$ cat src/rtl/sdram_arbiter.sv
// rtl/sdram_arbiter.sv - Shares the SDRAM command controller between refresh, camera writes and display reads.
// Optional feature macro SDRAM_ARB_RR_EN: writes and reads alternate when both request.
module sdram_arbiter #(
  parameter int ADDR_W     = 24,
  parameter int REF_PERIOD = 1040,
  parameter int CNT_W      = 11
) (
  input  logic              sclk,
  input  logic              rst_n,
  input  logic              init_done,
  input  logic              wr_req,
  input  logic [ADDR_W-1:0] wr_addr,
  input  logic              rd_req,
  input  logic [ADDR_W-1:0] rd_addr,
  output logic              wr_ack,
  output logic              rd_ack,
  output logic              op_valid,
  output logic [1:0]        op_code,
  output logic [ADDR_W-1:0] op_addr,
  input  logic              op_done,
  output logic              ref_miss
);

  typedef enum logic [2:0] {
    S_INIT,
    S_IDLE,
    S_REF,
    S_WR,
    S_RD,
    S_DONE
  } state_t;

  localparam logic [1:0]       OP_NONE  = 2'b00;
  localparam logic [1:0]       OP_REF   = 2'b01;
  localparam logic [1:0]       OP_WR    = 2'b10;
  localparam logic [1:0]       OP_RD    = 2'b11;
  localparam logic [CNT_W-1:0] CNT_LAST = CNT_W'(REF_PERIOD - 1);

  state_t              state_q, state_d;
  logic [CNT_W-1:0]    cnt_q, cnt_d;
  logic                ref_pending_q, ref_pending_d;
  logic                ref_miss_q, ref_miss_d;
  logic                wr_req_q, rd_req_q;
  logic [ADDR_W-1:0]   wr_addr_q, rd_addr_q;
  logic                op_valid_q, op_valid_d;
  logic [1:0]          op_code_q, op_code_d;
  logic [ADDR_W-1:0]   op_addr_q, op_addr_d;
  logic                wr_ack_q, wr_ack_d;
  logic                rd_ack_q, rd_ack_d;
  logic                ref_expire;
  logic                ref_done;
  logic                wr_wins;

`ifdef SDRAM_ARB_RR_EN
  // 1 = the last write/read grant went to the read side, so a write wins the next tie
  logic                last_rd_q, last_rd_d;

  assign wr_wins = wr_req_q && (!rd_req_q || last_rd_q);
`else
  assign wr_wins = wr_req_q;
`endif

  // Requests and addresses are sampled once so arbitration never sees a mid-cycle change
  always_ff @(posedge sclk or negedge rst_n) begin
    if (!rst_n) begin
      wr_req_q  <= 1'b0;
      rd_req_q  <= 1'b0;
      wr_addr_q <= '0;
      rd_addr_q <= '0;
    end else begin
      wr_req_q  <= wr_req;
      rd_req_q  <= rd_req;
      wr_addr_q <= wr_addr;
      rd_addr_q <= rd_addr;
    end
  end

  always_comb begin
    cnt_d      = cnt_q;
    ref_expire = 1'b0;
    if (state_q != S_INIT) begin
      if (cnt_q == CNT_LAST) begin
        cnt_d      = '0;
        ref_expire = 1'b1;
      end else begin
        cnt_d = cnt_q + 1'b1;
      end
    end
  end

  assign ref_done = (state_q == S_REF) && op_done;

  // A new expiry landing on the completion cycle re-arms the request instead of counting as a miss
  always_comb begin
    ref_pending_d = ref_pending_q;
    if (ref_expire) begin
      ref_pending_d = 1'b1;
    end else if (ref_done) begin
      ref_pending_d = 1'b0;
    end
    ref_miss_d = ref_miss_q | (ref_expire & ref_pending_q & ~ref_done);
  end

  always_comb begin
    state_d    = state_q;
    op_valid_d = op_valid_q;
    op_code_d  = op_code_q;
    op_addr_d  = op_addr_q;
    wr_ack_d   = 1'b0;
    rd_ack_d   = 1'b0;
`ifdef SDRAM_ARB_RR_EN
    last_rd_d  = last_rd_q;
`endif
    case (state_q)
      S_INIT: begin
        if (init_done) begin
          state_d = S_IDLE;
        end
      end
      S_IDLE: begin
        if (ref_pending_q) begin
          state_d    = S_REF;
          op_valid_d = 1'b1;
          op_code_d  = OP_REF;
          op_addr_d  = '0;
        end else if (wr_wins) begin
          state_d    = S_WR;
          op_valid_d = 1'b1;
          op_code_d  = OP_WR;
          op_addr_d  = wr_addr_q;
`ifdef SDRAM_ARB_RR_EN
          last_rd_d  = 1'b0;
`endif
        end else if (rd_req_q) begin
          state_d    = S_RD;
          op_valid_d = 1'b1;
          op_code_d  = OP_RD;
          op_addr_d  = rd_addr_q;
`ifdef SDRAM_ARB_RR_EN
          last_rd_d  = 1'b1;
`endif
        end
      end
      S_REF, S_WR, S_RD: begin
        if (op_done) begin
          state_d    = S_DONE;
          op_valid_d = 1'b0;
          op_code_d  = OP_NONE;
          op_addr_d  = '0;
          wr_ack_d   = (state_q == S_WR);
          rd_ack_d   = (state_q == S_RD);
        end
      end
      S_DONE: begin
        // One dead cycle so the acked requester's dropped req reaches the input register
        state_d = S_IDLE;
      end
      default: begin
        state_d = S_INIT;
      end
    endcase
  end

  always_ff @(posedge sclk or negedge rst_n) begin
    if (!rst_n) begin
      state_q       <= S_INIT;
      cnt_q         <= '0;
      ref_pending_q <= 1'b0;
      ref_miss_q    <= 1'b0;
      op_valid_q    <= 1'b0;
      op_code_q     <= OP_NONE;
      op_addr_q     <= '0;
      wr_ack_q      <= 1'b0;
      rd_ack_q      <= 1'b0;
`ifdef SDRAM_ARB_RR_EN
      last_rd_q     <= 1'b1;
`endif
    end else begin
      state_q       <= state_d;
      cnt_q         <= cnt_d;
      ref_pending_q <= ref_pending_d;
      ref_miss_q    <= ref_miss_d;
      op_valid_q    <= op_valid_d;
      op_code_q     <= op_code_d;
      op_addr_q     <= op_addr_d;
      wr_ack_q      <= wr_ack_d;
      rd_ack_q      <= rd_ack_d;
`ifdef SDRAM_ARB_RR_EN
      last_rd_q     <= last_rd_d;
`endif
    end
  end

  assign op_valid = op_valid_q;
  assign op_code  = op_code_q;
  assign op_addr  = op_addr_q;
  assign wr_ack   = wr_ack_q;
  assign rd_ack   = rd_ack_q;
  assign ref_miss = ref_miss_q;

endmodule

$ cat config.mk
export PLATFORM = asap7
export DESIGN_NAME = sdram_arbiter
export DESIGN_NICKNAME = d
export VERILOG_FILES = /design/src/rtl/sdram_arbiter.sv
export SDC_FILE = /design/constraint.sdc
export NUM_CORES = 1
export LEC_CHECK = 0
export BUFFER_PORTS_ARGS = -buffer_cell BUFx2_ASAP7_75t_R
export CAP_MARGIN = 20
export CORE_ASPECT_RATIO = 1.1
export CORE_MARGIN = 1.5
export CORE_UTILIZATION = 40
export CORNER = BC
export DETAILED_ROUTE_END_ITERATION = 6
export PLACE_DENSITY_LB_ADDON = 0.25
export SYNTH_ARGS = -nofsm -noshare
export SYNTH_HDL_FRONTEND = slang
export SYNTH_SLANG_ARGS = --single-unit
$ cat constraint.sdc
# times in ps, capacitances in fF
create_clock -name sclk -period 550 [get_ports sclk]
set_clock_uncertainty 15 [all_clocks]
set_input_delay 55 -clock sclk [delete_from_list [all_inputs] [get_ports sclk]]
set_output_delay 55 -clock sclk [all_outputs]
set_load 5 [all_outputs]
==> summary.md, run 1 <==
| Metric | Value |
|---|---|
| Clock sink count | `95` |
| Final nets | `about 600` |
| Root Buffer | `BUFx4` |
| Crit path DAT | `335 ps` |
| # diodes | `0` |
| Pin count of the biggest net entering global routing | `56` |
| WL/cell | `1.588 um` |
| RSZ-0062 raised after global routing | `false` |
| Vias | `roughly 3600` |
| Syn. warnings | `1` |
| Pwr/cell area | `11220 nW/um2` |
| Setup Buffers After CTS | `0` |
| Outcome | `finished clean` |
| Via/cell ratio | `~5.6` |
| DRT iter0 DRCs | `between 100 and 150` |
| Worst-skew pair later-pin latency | `roughly 48 ps` |
| Post-Layout Cell Count | `650` |
| H-tree Lvls | `3` |
| Post-Syn Area per Cell | `about 0.19 um2` |
| Clk slew on worst S/H paths | `about 19 ps` |
| Fin crit period | `309.9 ps` |
| Layout cell share with drive strength beyond 1 | `0.4359` |
| GP Congestion | `approximately 0.5` |
| Worst Max-Slew Pin Slew | `208.8 ps` |
| Drt first pass iters | `4` |
| Initial Utilization | `0.4105` |
| Worst hold slack | `8.480 ps` |
| # IOs | `84` |
| CORE AREA | `130.2 um2` |
| Yosys reg bits | `95` |
| Slew headroom | `0.3475` |
| Final setup TNS | `0 ps` |
| Die width | `14.02 um` |
| Chip Height | `~15 um` |
| Design Area, Final | `74.12 um2` |
| Worst r2r path cells | `6` |
| Synth unique cells | `26` |
| Total Wirelength | `1032 um` |
| Sequential area share after synthesis | `0.6736` |
| CTS max path bufs | `2` |
| Grt ovf | `0` |
| Final hold vios | `0` |
| Post-Syn Instances | `between 200 and 300` |
| Final setup viols | `0` |
| Detailed Place HPWL | `around 700 um` |
| Number of global-route vias before repair | `3512` |
| PostCTS Resize Cnt | `0` |
| Max-Cap Viols | `0` |
| Worst EP required | `roughly 580 ps` |
| Die ar. | `about 210 um2` |
| Hold path cells | `2` |
| Pleak | `30.84 nW` |
| Placed cells | `between 500 and 600` |
| Crit-path max FO | `30` |
| Setup Crit Path Kind | `reg -> reg` |
| Inserted Clock Buffers | `9` |
| Port buffer count | `83` |
| Placed cell areas | `65.22 um2` |
| CTS Hold Bufs | `80` |
| Tcrit/Tclk final | `0.5635` |
| Residual DRC | `0` |
| Fmax | `3.226 GHz` |
| CTS tree | `done` |
| Worst setup EP type | `flop` |
| Slew Limit Fails | `0` |
| Synth Cell Area | `about 53 um2` |
| Final antenna-violating net count | `0` |
| Power Total | `0.0008319 W` |
| First-pass GRT wire length | `between 1500 and 2000 um` |
| Critical Path Start Type | `flop` |
| Area Growth Syn to Fin | `38.64%` |
| Peak VDD IR | `3939 uV` |
| Total Routing Usage GR | `0.05991` |
| Row cnt | `44` |
| Hold Path Class | `in -> reg` |
-- state kept, by name, summed over array words and instances, names as in the netlist --
register and flops:
ref_miss 1, wr_ack 1, ref_pending_q 1, op_code 2, wr_req_q 1, op_valid 1, cnt_q 11, rd_addr_q 24
op_addr 24, state_q 3, rd_req_q 1, rd_ack 1, wr_addr_q 24
-- final timing paths --
kind / from / endpoint / slack, ps
setup / recovery: wr_req_q / op_addr[5] / 240
hold / removal: op_done / rd_ack / 8
setup reg to reg: wr_req_q / op_addr[5] / 240
hold reg to reg: op_addr[21] / op_addr[21] / 23
max in group asynchronous: rst_n / wr_addr_q[2] / 390
min in group asynchronous: rst_n / rd_addr_q[15] / 21
-- synth_stat cells --
| cell type | count | area [um2] |
|---|---|---|
| OA211x2 | 1 | 0.1166 |
| OAI22x1 | 24 | 3.499 |
| BUFx2 | 7 | 0.5103 |
| OR3x1 | 7 | 0.6124 |
| TIEHIx1 | 1 | 0.04374 |
| OAI21x1 | 7 | 0.8165 |
| XOR2x2 | 6 | 0.9623 |
| AND3x2 | 3 | 0.3062 |
| BUFx4f | 2 | 0.2333 |
| OA21x2 | 3 | 0.3062 |
| OR2x2 | 3 | 0.2624 |
| AND4x1 | 3 | 0.3062 |
| AND5x1 | 2 | 0.2333 |
| NOR3x1 | 1 | 0.1604 |
| AND3x1 | 2 | 0.1750 |
| AO21x1 | 31 | 2.712 |
| AND2x2 | 27 | 2.362 |
| NOR2x1 | 1 | 0.08748 |
| XNOR2x2 | 1 | 0.1604 |
| BUFx6f | 5 | 0.7290 |
| INVx1 | 38 | 1.662 |
| NAND3x1 | 2 | 0.3208 |
| OR4x1 | 2 | 0.2041 |
| OR5x1 | 2 | 0.2333 |
| NAND2x1 | 5 | 0.4374 |
| DFFASRHQNx1 | 95 | 36.01 |
-- layer usage --
metal  wire [um]  GRT usage  part of all wire  vias to the layer above
M7             0          0                 0                        -
M6             0          0                 0                        0
M5            72    0.03083             0.070                        0
M4            87    0.02298             0.084                       65
M3           524     0.1202              0.51                      208
M2           347     0.1198              0.34                     1964
M1             -          -                 -                     1379
-- kinds of logic after synthesis --
family,count (synthesis),share of synthesized area
compound gates,66,0.1394
xor+xnor,7,0.02100
buf+inv,52,0.05863
flops,95,0.6736
other cells,1,0.0008181
simple gates,60,0.1066
-- final cells by class --
type / instances / area, um2
sequential: 95 / 36.01
inverter: 38 / 1.662
tap: 88 / 2.566
timing repair buffer: 186 / 13.84
fill: 660 / 56.10
multi-input combinational: 133 / 14.27
tie: 95 / 4.155
clock buffer: 15 / 1.618
-- stage by stage --
step / utilization / worst slack, ps
floorplan: - / 340.3
detailed placement: 0.5008 / 242.1
global route: 0.5692 / 228.6
CTS: 0.5580 / 238.9
finish: 0.5692 / 240.1
global placement: 0.4976 / 219.9
-- worst max-delay path, cell delays in order, from the launching register on --
cell and delay [ps]:
DFFASRHQNx1 101, NAND3x1 36, AND4x1 33, OR3x1 45
BUFx10 32, BUFx10 21, OAI22x1 10
-- cell usage in the layout (no fill, tap or decap) --
cell type	n
NAND3x1	2
OA21x2	3
OR4x1	2
TIEHIx1	95
OA211x2	1
XNOR2x2	1
INVx1	38
NOR3x1	1
XOR2x2	6
AO21x1	31
OAI22x1	24
AND2x2	27
BUFx10	2
AND5x1	2
OR2x2	3
DFFASRHQNx1	95
BUFx12	1
AND3x1	2
BUFx2	187
AND3x2	3
NOR2x1	1
OR5x1	2
BUFx4	9
NAND2x1	5
OAI21x1	7
BUFx3	1
OR3x1	7
BUFx8	1
AND4x1	3
-- where the power goes --
part	total, W	leakage [nW]	switching (W)	internal (W)
Clock	0.000148	1.24	0.0000789	0.0000687
Combinational	0.000337	18.6	0.000183	0.000155
Sequential	0.000347	11.0	0.0000538	0.000293
(Power assumes the default switching activity.)
==> run 2: changes to the inputs <==
==> constraint.sdc (replaced) <==
# times in ps, capacitances in fF
create_clock -name sclk -period 316 [get_ports sclk]
set_clock_uncertainty 15 [all_clocks]
set_input_delay 31.6 -clock sclk [delete_from_list [all_inputs] [get_ports sclk]]
set_output_delay 31.6 -clock sclk [all_outputs]
set_load 5 [all_outputs]
==> run 2 against run 1 <==
Net effect: design area is 7.8% higher; first-iteration DRC count is 48% lower; routed wire length is 13% higher; total power is 75% higher; hold slack worse by 7.6 ps; sequential power is 73% higher; clock power is 78% higher; die area stayed put; global-route usage is 0.36 points higher; worst setup slack worse by 170 ps; clock-buffer cell count is 1 lower; critical path type unchanged; largest cell class unchanged.
==> summary.md, run 2 (synthesis gave the netlist of run 1 again) <==
| Metric | Value |
|---|---|
| Post-Layout Cell Count | `731 (was 650)` |
| Row cnt | `44 (unchanged)` |
| Fin crit period | `241.3 ps (was 309.9 ps)` |
| Layout cell share with drive strength beyond 1 | `0.5070 (was 0.4359)` |
| Critical Path Start Type | `flop (unchanged)` |
| Design Area, Final | `79.90 um2 (was 74.12 um2)` |
| Worst Max-Slew Pin Slew | `134.1 ps (was 208.8 ps)` |
| Total Routing Usage GR | `0.06350 (was 0.05991)` |
| Detailed Place HPWL | `707.6 um (was 713.3 um)` |
| Placed cells | `537 (was 535)` |
| Clock sink count | `95 (unchanged)` |
| Hold Path Class | `in -> async (was in -> reg)` |
| Outcome | `finished clean (unchanged)` |
| Vias | `3982 (was 3616)` |
| Power Total | `0.001452 W (was 0.0008319 W)` |
| CTS max path bufs | `2 (unchanged)` |
| CTS tree | `done (unchanged)` |
| Pleak | `34.30 nW (was 30.84 nW)` |
| # diodes | `0 (unchanged)` |
| RSZ-0062 raised after global routing | `false (unchanged)` |
| Most frequent cells in the layout | `264 x BUFx2, 95 x DFFASRHQNx1, 95 x TIEHIx1, 38 x INVx1, 31 x AO21x1 (was 187 x BUFx2, 95 x DFFASRHQNx1, 95 x TIEHIx1, 38 x INVx1, 31 x AO21x1)` |
| Inserted Clock Buffers | `9 (unchanged)` |
| Worst r2r path cells | `4 (was 6)` |
| Final nets | `692 (was 612)` |
| Worst hold slack | `0.9085 ps (was 8.480 ps)` |
| Pin count of the biggest net entering global routing | `49 (was 56)` |
| Slew headroom | `0.5811 (was 0.3475)` |
| Setup Crit Path Kind | `reg -> reg (unchanged)` |
| Final setup viols | `0 (unchanged)` |
| First-pass GRT wire length | `1717 um (was 1623 um)` |
| Via/cell ratio | `5.447 (was 5.563)` |
| Worst EP required | `335 ps (was 575 ps)` |
| PostCTS Resize Cnt | `0 (unchanged)` |
| Crit path DAT | `260 ps (was 335 ps)` |
| Placed cell areas | `65.22 um2 (unchanged)` |
| Peak VDD IR | `9365 uV (was 3939 uV)` |
| Worst-skew pair later-pin latency | `48 ps (about the same)` |
| DRT iter0 DRCs | `66 (was 127)` |
| Area Growth Syn to Fin | `49.44% (was 38.64%)` |
| Crit-path max FO | `10 (was 30)` |
| Number of global-route vias before repair | `3665 (was 3512)` |
| Drt first pass iters | `3 (was 4)` |
| Root Buffer | `BUFx4 (unchanged)` |
| GP Congestion | `0.5193 (was 0.4988)` |
| # IOs | `84 (unchanged)` |
| Die width | `14.02 um (unchanged)` |
| Clk slew on worst S/H paths | `20 ps (was 19 ps)` |
| Initial Utilization | `0.4105 (unchanged)` |
| Pwr/cell area | `18170 nW/um2 (was 11220 nW/um2)` |
| Final setup TNS | `0 ps (unchanged)` |
| Final hold vios | `0 (unchanged)` |
| Max-Cap Viols | `0 (unchanged)` |
| WL/cell | `1.590 um (was 1.588 um)` |
| Residual DRC | `0 (unchanged)` |
| Chip Height | `15.13 um (unchanged)` |
| Grt ovf | `0 (unchanged)` |
| H-tree Lvls | `3 (unchanged)` |
| Tcrit/Tclk final | `0.7636 (was 0.5635)` |
| Final antenna-violating net count | `0 (unchanged)` |
| Most common cell after layout, fill and taps aside | `BUFx2 (unchanged)` |
| Die ar. | `212.1 um2 (unchanged)` |
| Fmax | `4.144 GHz (was 3.226 GHz)` |
| CORE AREA | `130.2 um2 (unchanged)` |
| Worst setup EP type | `flop (unchanged)` |
| Total Wirelength | `1162 um (was 1032 um)` |
| Port buffer count | `83 (unchanged)` |
| Slew Limit Fails | `0 (unchanged)` |
run 2: cell count changes in the layout (fill, tap and decap cells not counted), sizes merged:
cell  delta
BUF     +79
INV      +2
run 2: repair_timing:
action,CTS,global route
setup buffers,0,0
hold buffers,112,66
hold endpoints to repair,82,46
run 2: final cells by class:
cell class,instances,area (um2)
fillers,644,50.33
flip-flops and latches,95,36.01
repair buffers,266,19.52
multi-input cells,133,14.27
tie cells,95,4.155
well taps,88,2.566
inverters,38,1.662
clock buffers,14,1.545
clock inverters,2,0.1604
run 2: metrics by stage:
stage	setup slack, ps	util
final	74.69	0.6135
after global routing	68.94	0.6135
after CTS	76.57	0.5766
after detailed placement	81.62	0.5008
after global placement	84.16	0.5008
after floorplan	106.3	-
run 2: worst max-delay path, cell delays in order, from the launching register on:
cell and delay (ps):
DFFASRHQNx1 65, AND3x2 26, OR5x1 55, OR5x1 49, NAND2x1 14
run 2: path summary, 6_finish.rpt:
kind                            start  slack (ps)             to
max                        state_q[0]          75  ref_pending_q
min                             rst_n         0.9   wr_addr_q[7]
max reg2reg                state_q[0]          75  ref_pending_q
min reg2reg                op_code[1]          23     op_code[1]
max in group asynchronous       rst_n         255     op_addr[6]
min in group sclk              rd_req           2       rd_req_q
run 2: metal layers:
layer	routed length [um]	share of wire	vias to the layer above	track usage
M2	377	0.32	2139	0.1210
M5	83	0.071	0	0.03559
M7	0	0	-	0
M3	610	0.52	240	0.1369
M6	0	0	0	0
M4	90	0.077	63	0.01551
M1	-	-	1540	-
run 2: where the power goes:
group	leakage, nW	switching, W	internal (W)
Combinational	22.0	0.000328	0.000261
Clock	1.31	0.000144	0.000119
Sequential	11.0	0.0000904	0.000509
==> run 3: changes to the inputs <==
==> constraint.sdc (replaced) <==
# times in ps, capacitances in fF
create_clock -name sclk -period 200 [get_ports sclk]
set_clock_uncertainty 15 [all_clocks]
set_input_delay 20 -clock sclk [delete_from_list [all_inputs] [get_ports sclk]]
set_output_delay 20 -clock sclk [all_outputs]
set_load 5 [all_outputs]
==> run 3 against run 2 <==
Net effect: via count up 14%; fmax up 23%; sequential share of layout area fell by 3.7 points; critical path depth up 2; critical endpoint is now op_addr[11]; global-route usage rose by 0.25 points; worst setup slack lost 71 ps; design area rose by 8.9%.
==> summary.md, run 3 (synthesis gave the netlist of run 1 again) <==
| Metric | Value |
|---|---|
| Fin crit period | `196.8 ps (was 241.3 ps)` |
| Row cnt | `44 (unchanged)` |
| Final antenna-violating net count | `0 (unchanged)` |
| Initial Utilization | `0.4105 (unchanged)` |
| Total Wirelength | `1326 um (was 1162 um)` |
| Area of the multi-input gates | `14.46 um2 (was 14.27 um2)` |
| Final-layout fill cell count | `578 (was 644)` |
| Fmax | `5.082 GHz (was 4.144 GHz)` |
| Port buffer count | `83 (unchanged)` |
| Crit-path max FO | `9 (was 10)` |
| Chip Height | `15.13 um (unchanged)` |
| Final hold vios | `0 (unchanged)` |
| Grt ovf | `0 (unchanged)` |
| Slew headroom | `0.8062 (was 0.5811)` |
| Layout cell share with drive strength beyond 1 | `0.5716 (was 0.5070)` |
| Detailed Place HPWL | `780.6 um (was 707.6 um)` |
| Worst EP required | `220 ps (was 335 ps)` |
| CORE AREA | `130.2 um2 (unchanged)` |
| RSZ-0062 raised after global routing | `true (was false)` |
| Slew Limit Fails | `0 (unchanged)` |
| Post-Layout Cell Count | `821 (was 731)` |
| Pin count of the biggest net entering global routing | `35 (was 49)` |
| Number of global-route vias before repair | `3749 (was 3665)` |
| CTS max path bufs | `2 (unchanged)` |
| Setup Buffers After CTS | `0 (unchanged)` |
| Root Buffer | `BUFx4 (unchanged)` |
| # IOs | `84 (unchanged)` |
| Placed cells | `557 (was 537)` |
| H-tree Lvls | `3 (unchanged)` |
| GP Congestion | `0.5221 (was 0.5193)` |
| Final nets | `783 (was 692)` |
| Pwr/cell area | `27840 nW/um2 (was 18170 nW/um2)` |
| Final setup viols | `0 (unchanged)` |
| Max-Cap Viols | `0 (unchanged)` |
| Drt first pass iters | `2 (was 3)` |
| Tcrit/Tclk final | `0.9839 (was 0.7636)` |
| Inserted Clock Buffers | `9 (unchanged)` |
| Residual DRC | `0 (unchanged)` |
| Die width | `14.02 um (unchanged)` |
| Total Routing Usage GR | `0.06600 (was 0.06350)` |
| Via/cell ratio | `5.507 (was 5.447)` |
| Setup Crit Path Kind | `reg -> reg (unchanged)` |
| Power Total | `0.002421 W (was 0.001452 W)` |
| First-pass GRT wire length | `1796 um (was 1717 um)` |
| Peak VDD IR | `15080 uV (was 9365 uV)` |
| Critical Path Start Type | `flop (unchanged)` |
| WL/cell | `1.615 um (was 1.590 um)` |
| Area Growth Syn to Fin | `62.67% (was 49.44%)` |
| Worst-skew pair later-pin latency | `48 ps (about the same)` |
| Setup slack at placement | `4.310 ps (was 81.62 ps)` |
| Crit path DAT | `217 ps (was 260 ps)` |
| Seq. cell area | `36.01 um2 (unchanged)` |
| Clock sink count | `95 (unchanged)` |
| Setup WS post-layout | `3.227 ps (was 74.69 ps)` |
| CTS tree | `done (unchanged)` |
| # diodes | `0 (unchanged)` |
| DRT iter0 DRCs | `98 (was 66)` |
| Hold Path Class | `in -> reg (was in -> async)` |
| Vias | `4521 (was 3982)` |
| Most frequent cells in the layout | `332 x BUFx2, 95 x DFFASRHQNx1, 95 x TIEHIx1, 38 x INVx1, 31 x AO21x1 (was 264 x BUFx2, 95 x DFFASRHQNx1, 95 x TIEHIx1, 38 x INVx1, 31 x AO21x1)` |
| Pleak | `39.39 nW (was 34.30 nW)` |
| Most common cell after layout, fill and taps aside | `BUFx2 (unchanged)` |
| Clk slew on worst S/H paths | `21 ps (was 20 ps)` |
| Outcome | `finished clean (unchanged)` |
| Die ar. | `212.1 um2 (unchanged)` |
| Worst setup EP type | `flop (unchanged)` |
| Worst Max-Slew Pin Slew | `62.01 ps (was 134.1 ps)` |
==> run 3: changes by cell type in the layout (fill, tap and decap cells not counted), moves of 2 or more <==
cell	before	now
INVx3	1	3
BUFx4f	0	2
BUFx2	264	332
BUFx3	4	21
==> run 3: critical path, stage by stage, from the launching register on <==
cell	delay (ps)
DFFASRHQNx1	47
BUFx3	22
INVx1	10
AND4x2	18
OR3x1	28
BUFx3	26
OAI22x1	13
==> run 3: metrics by stage <==
step                instance area, um2  hold slack [ps]  setup TNS [ps]    util
floorplan                        57.84           -11.90          -3.277       -
global placement                 67.20            6.084               0  0.5160
detailed placement               67.20            6.124               0  0.5160
CTS                              77.27           -24.39               0  0.5934
global route                     86.97          -0.5519         -0.6896  0.6678
finish                           86.97            2.231               0  0.6678
==> run 3: worst paths after layout <==
kind                            slack [ps]            end  cells after the start        start
worst min register to register          24     op_addr[5]                      1   op_addr[5]
worst min-delay path                     2  rd_addr_q[16]                      5  rd_addr[16]
min in group asynchronous               11       cnt_q[4]                      5        rst_n
worst max register to register           3    op_addr[11]                      6   state_q[0]
max in group asynchronous              137       rd_req_q                      5        rst_n
worst max-delay path                     3    op_addr[11]                      6   state_q[0]
==> run 3: report_power, final <==
group	total, W	leakage (nW)	switching (W)	internal [W]
clock	0.000399	1.19	0.000243	0.000156
sequential	0.000913	11.0	0.000109	0.000805
combinational	0.00111	27.2	0.000593	0.000515
==> run 3: timing repair <==
| action | 4_1_cts | 5_1_grt |
|---|---|---|
| setup endpoints to repair | 0 | 18 |
| resized for setup | 0 | 3 |
| hold buffers | 117 | 132 |
| endpoints found under the hold margin | 83 | 47 |
==> run 3: area by class of cell <==
type,count,share of cell area
Tap cell,88,0.02951
Clock inverter,5,0.004526
Sequential cell,95,0.4141
Clock buffer,10,0.01324
Multi-Input combinational cell,133,0.1663
Inverter,38,0.01911
Tie cell,95,0.04778
Timing Repair Buffer,357,0.3054
==> run 3: routing by layer <==
layer  GRT usage  vias up  routed length (um)
M6             0        0                   0
M2        0.1401     2491                 450
M1             -     1721                   -
M4       0.02036       63                  99
M3        0.1355      246                 709
M7             0        -                   0
M5       0.02588        0                  67
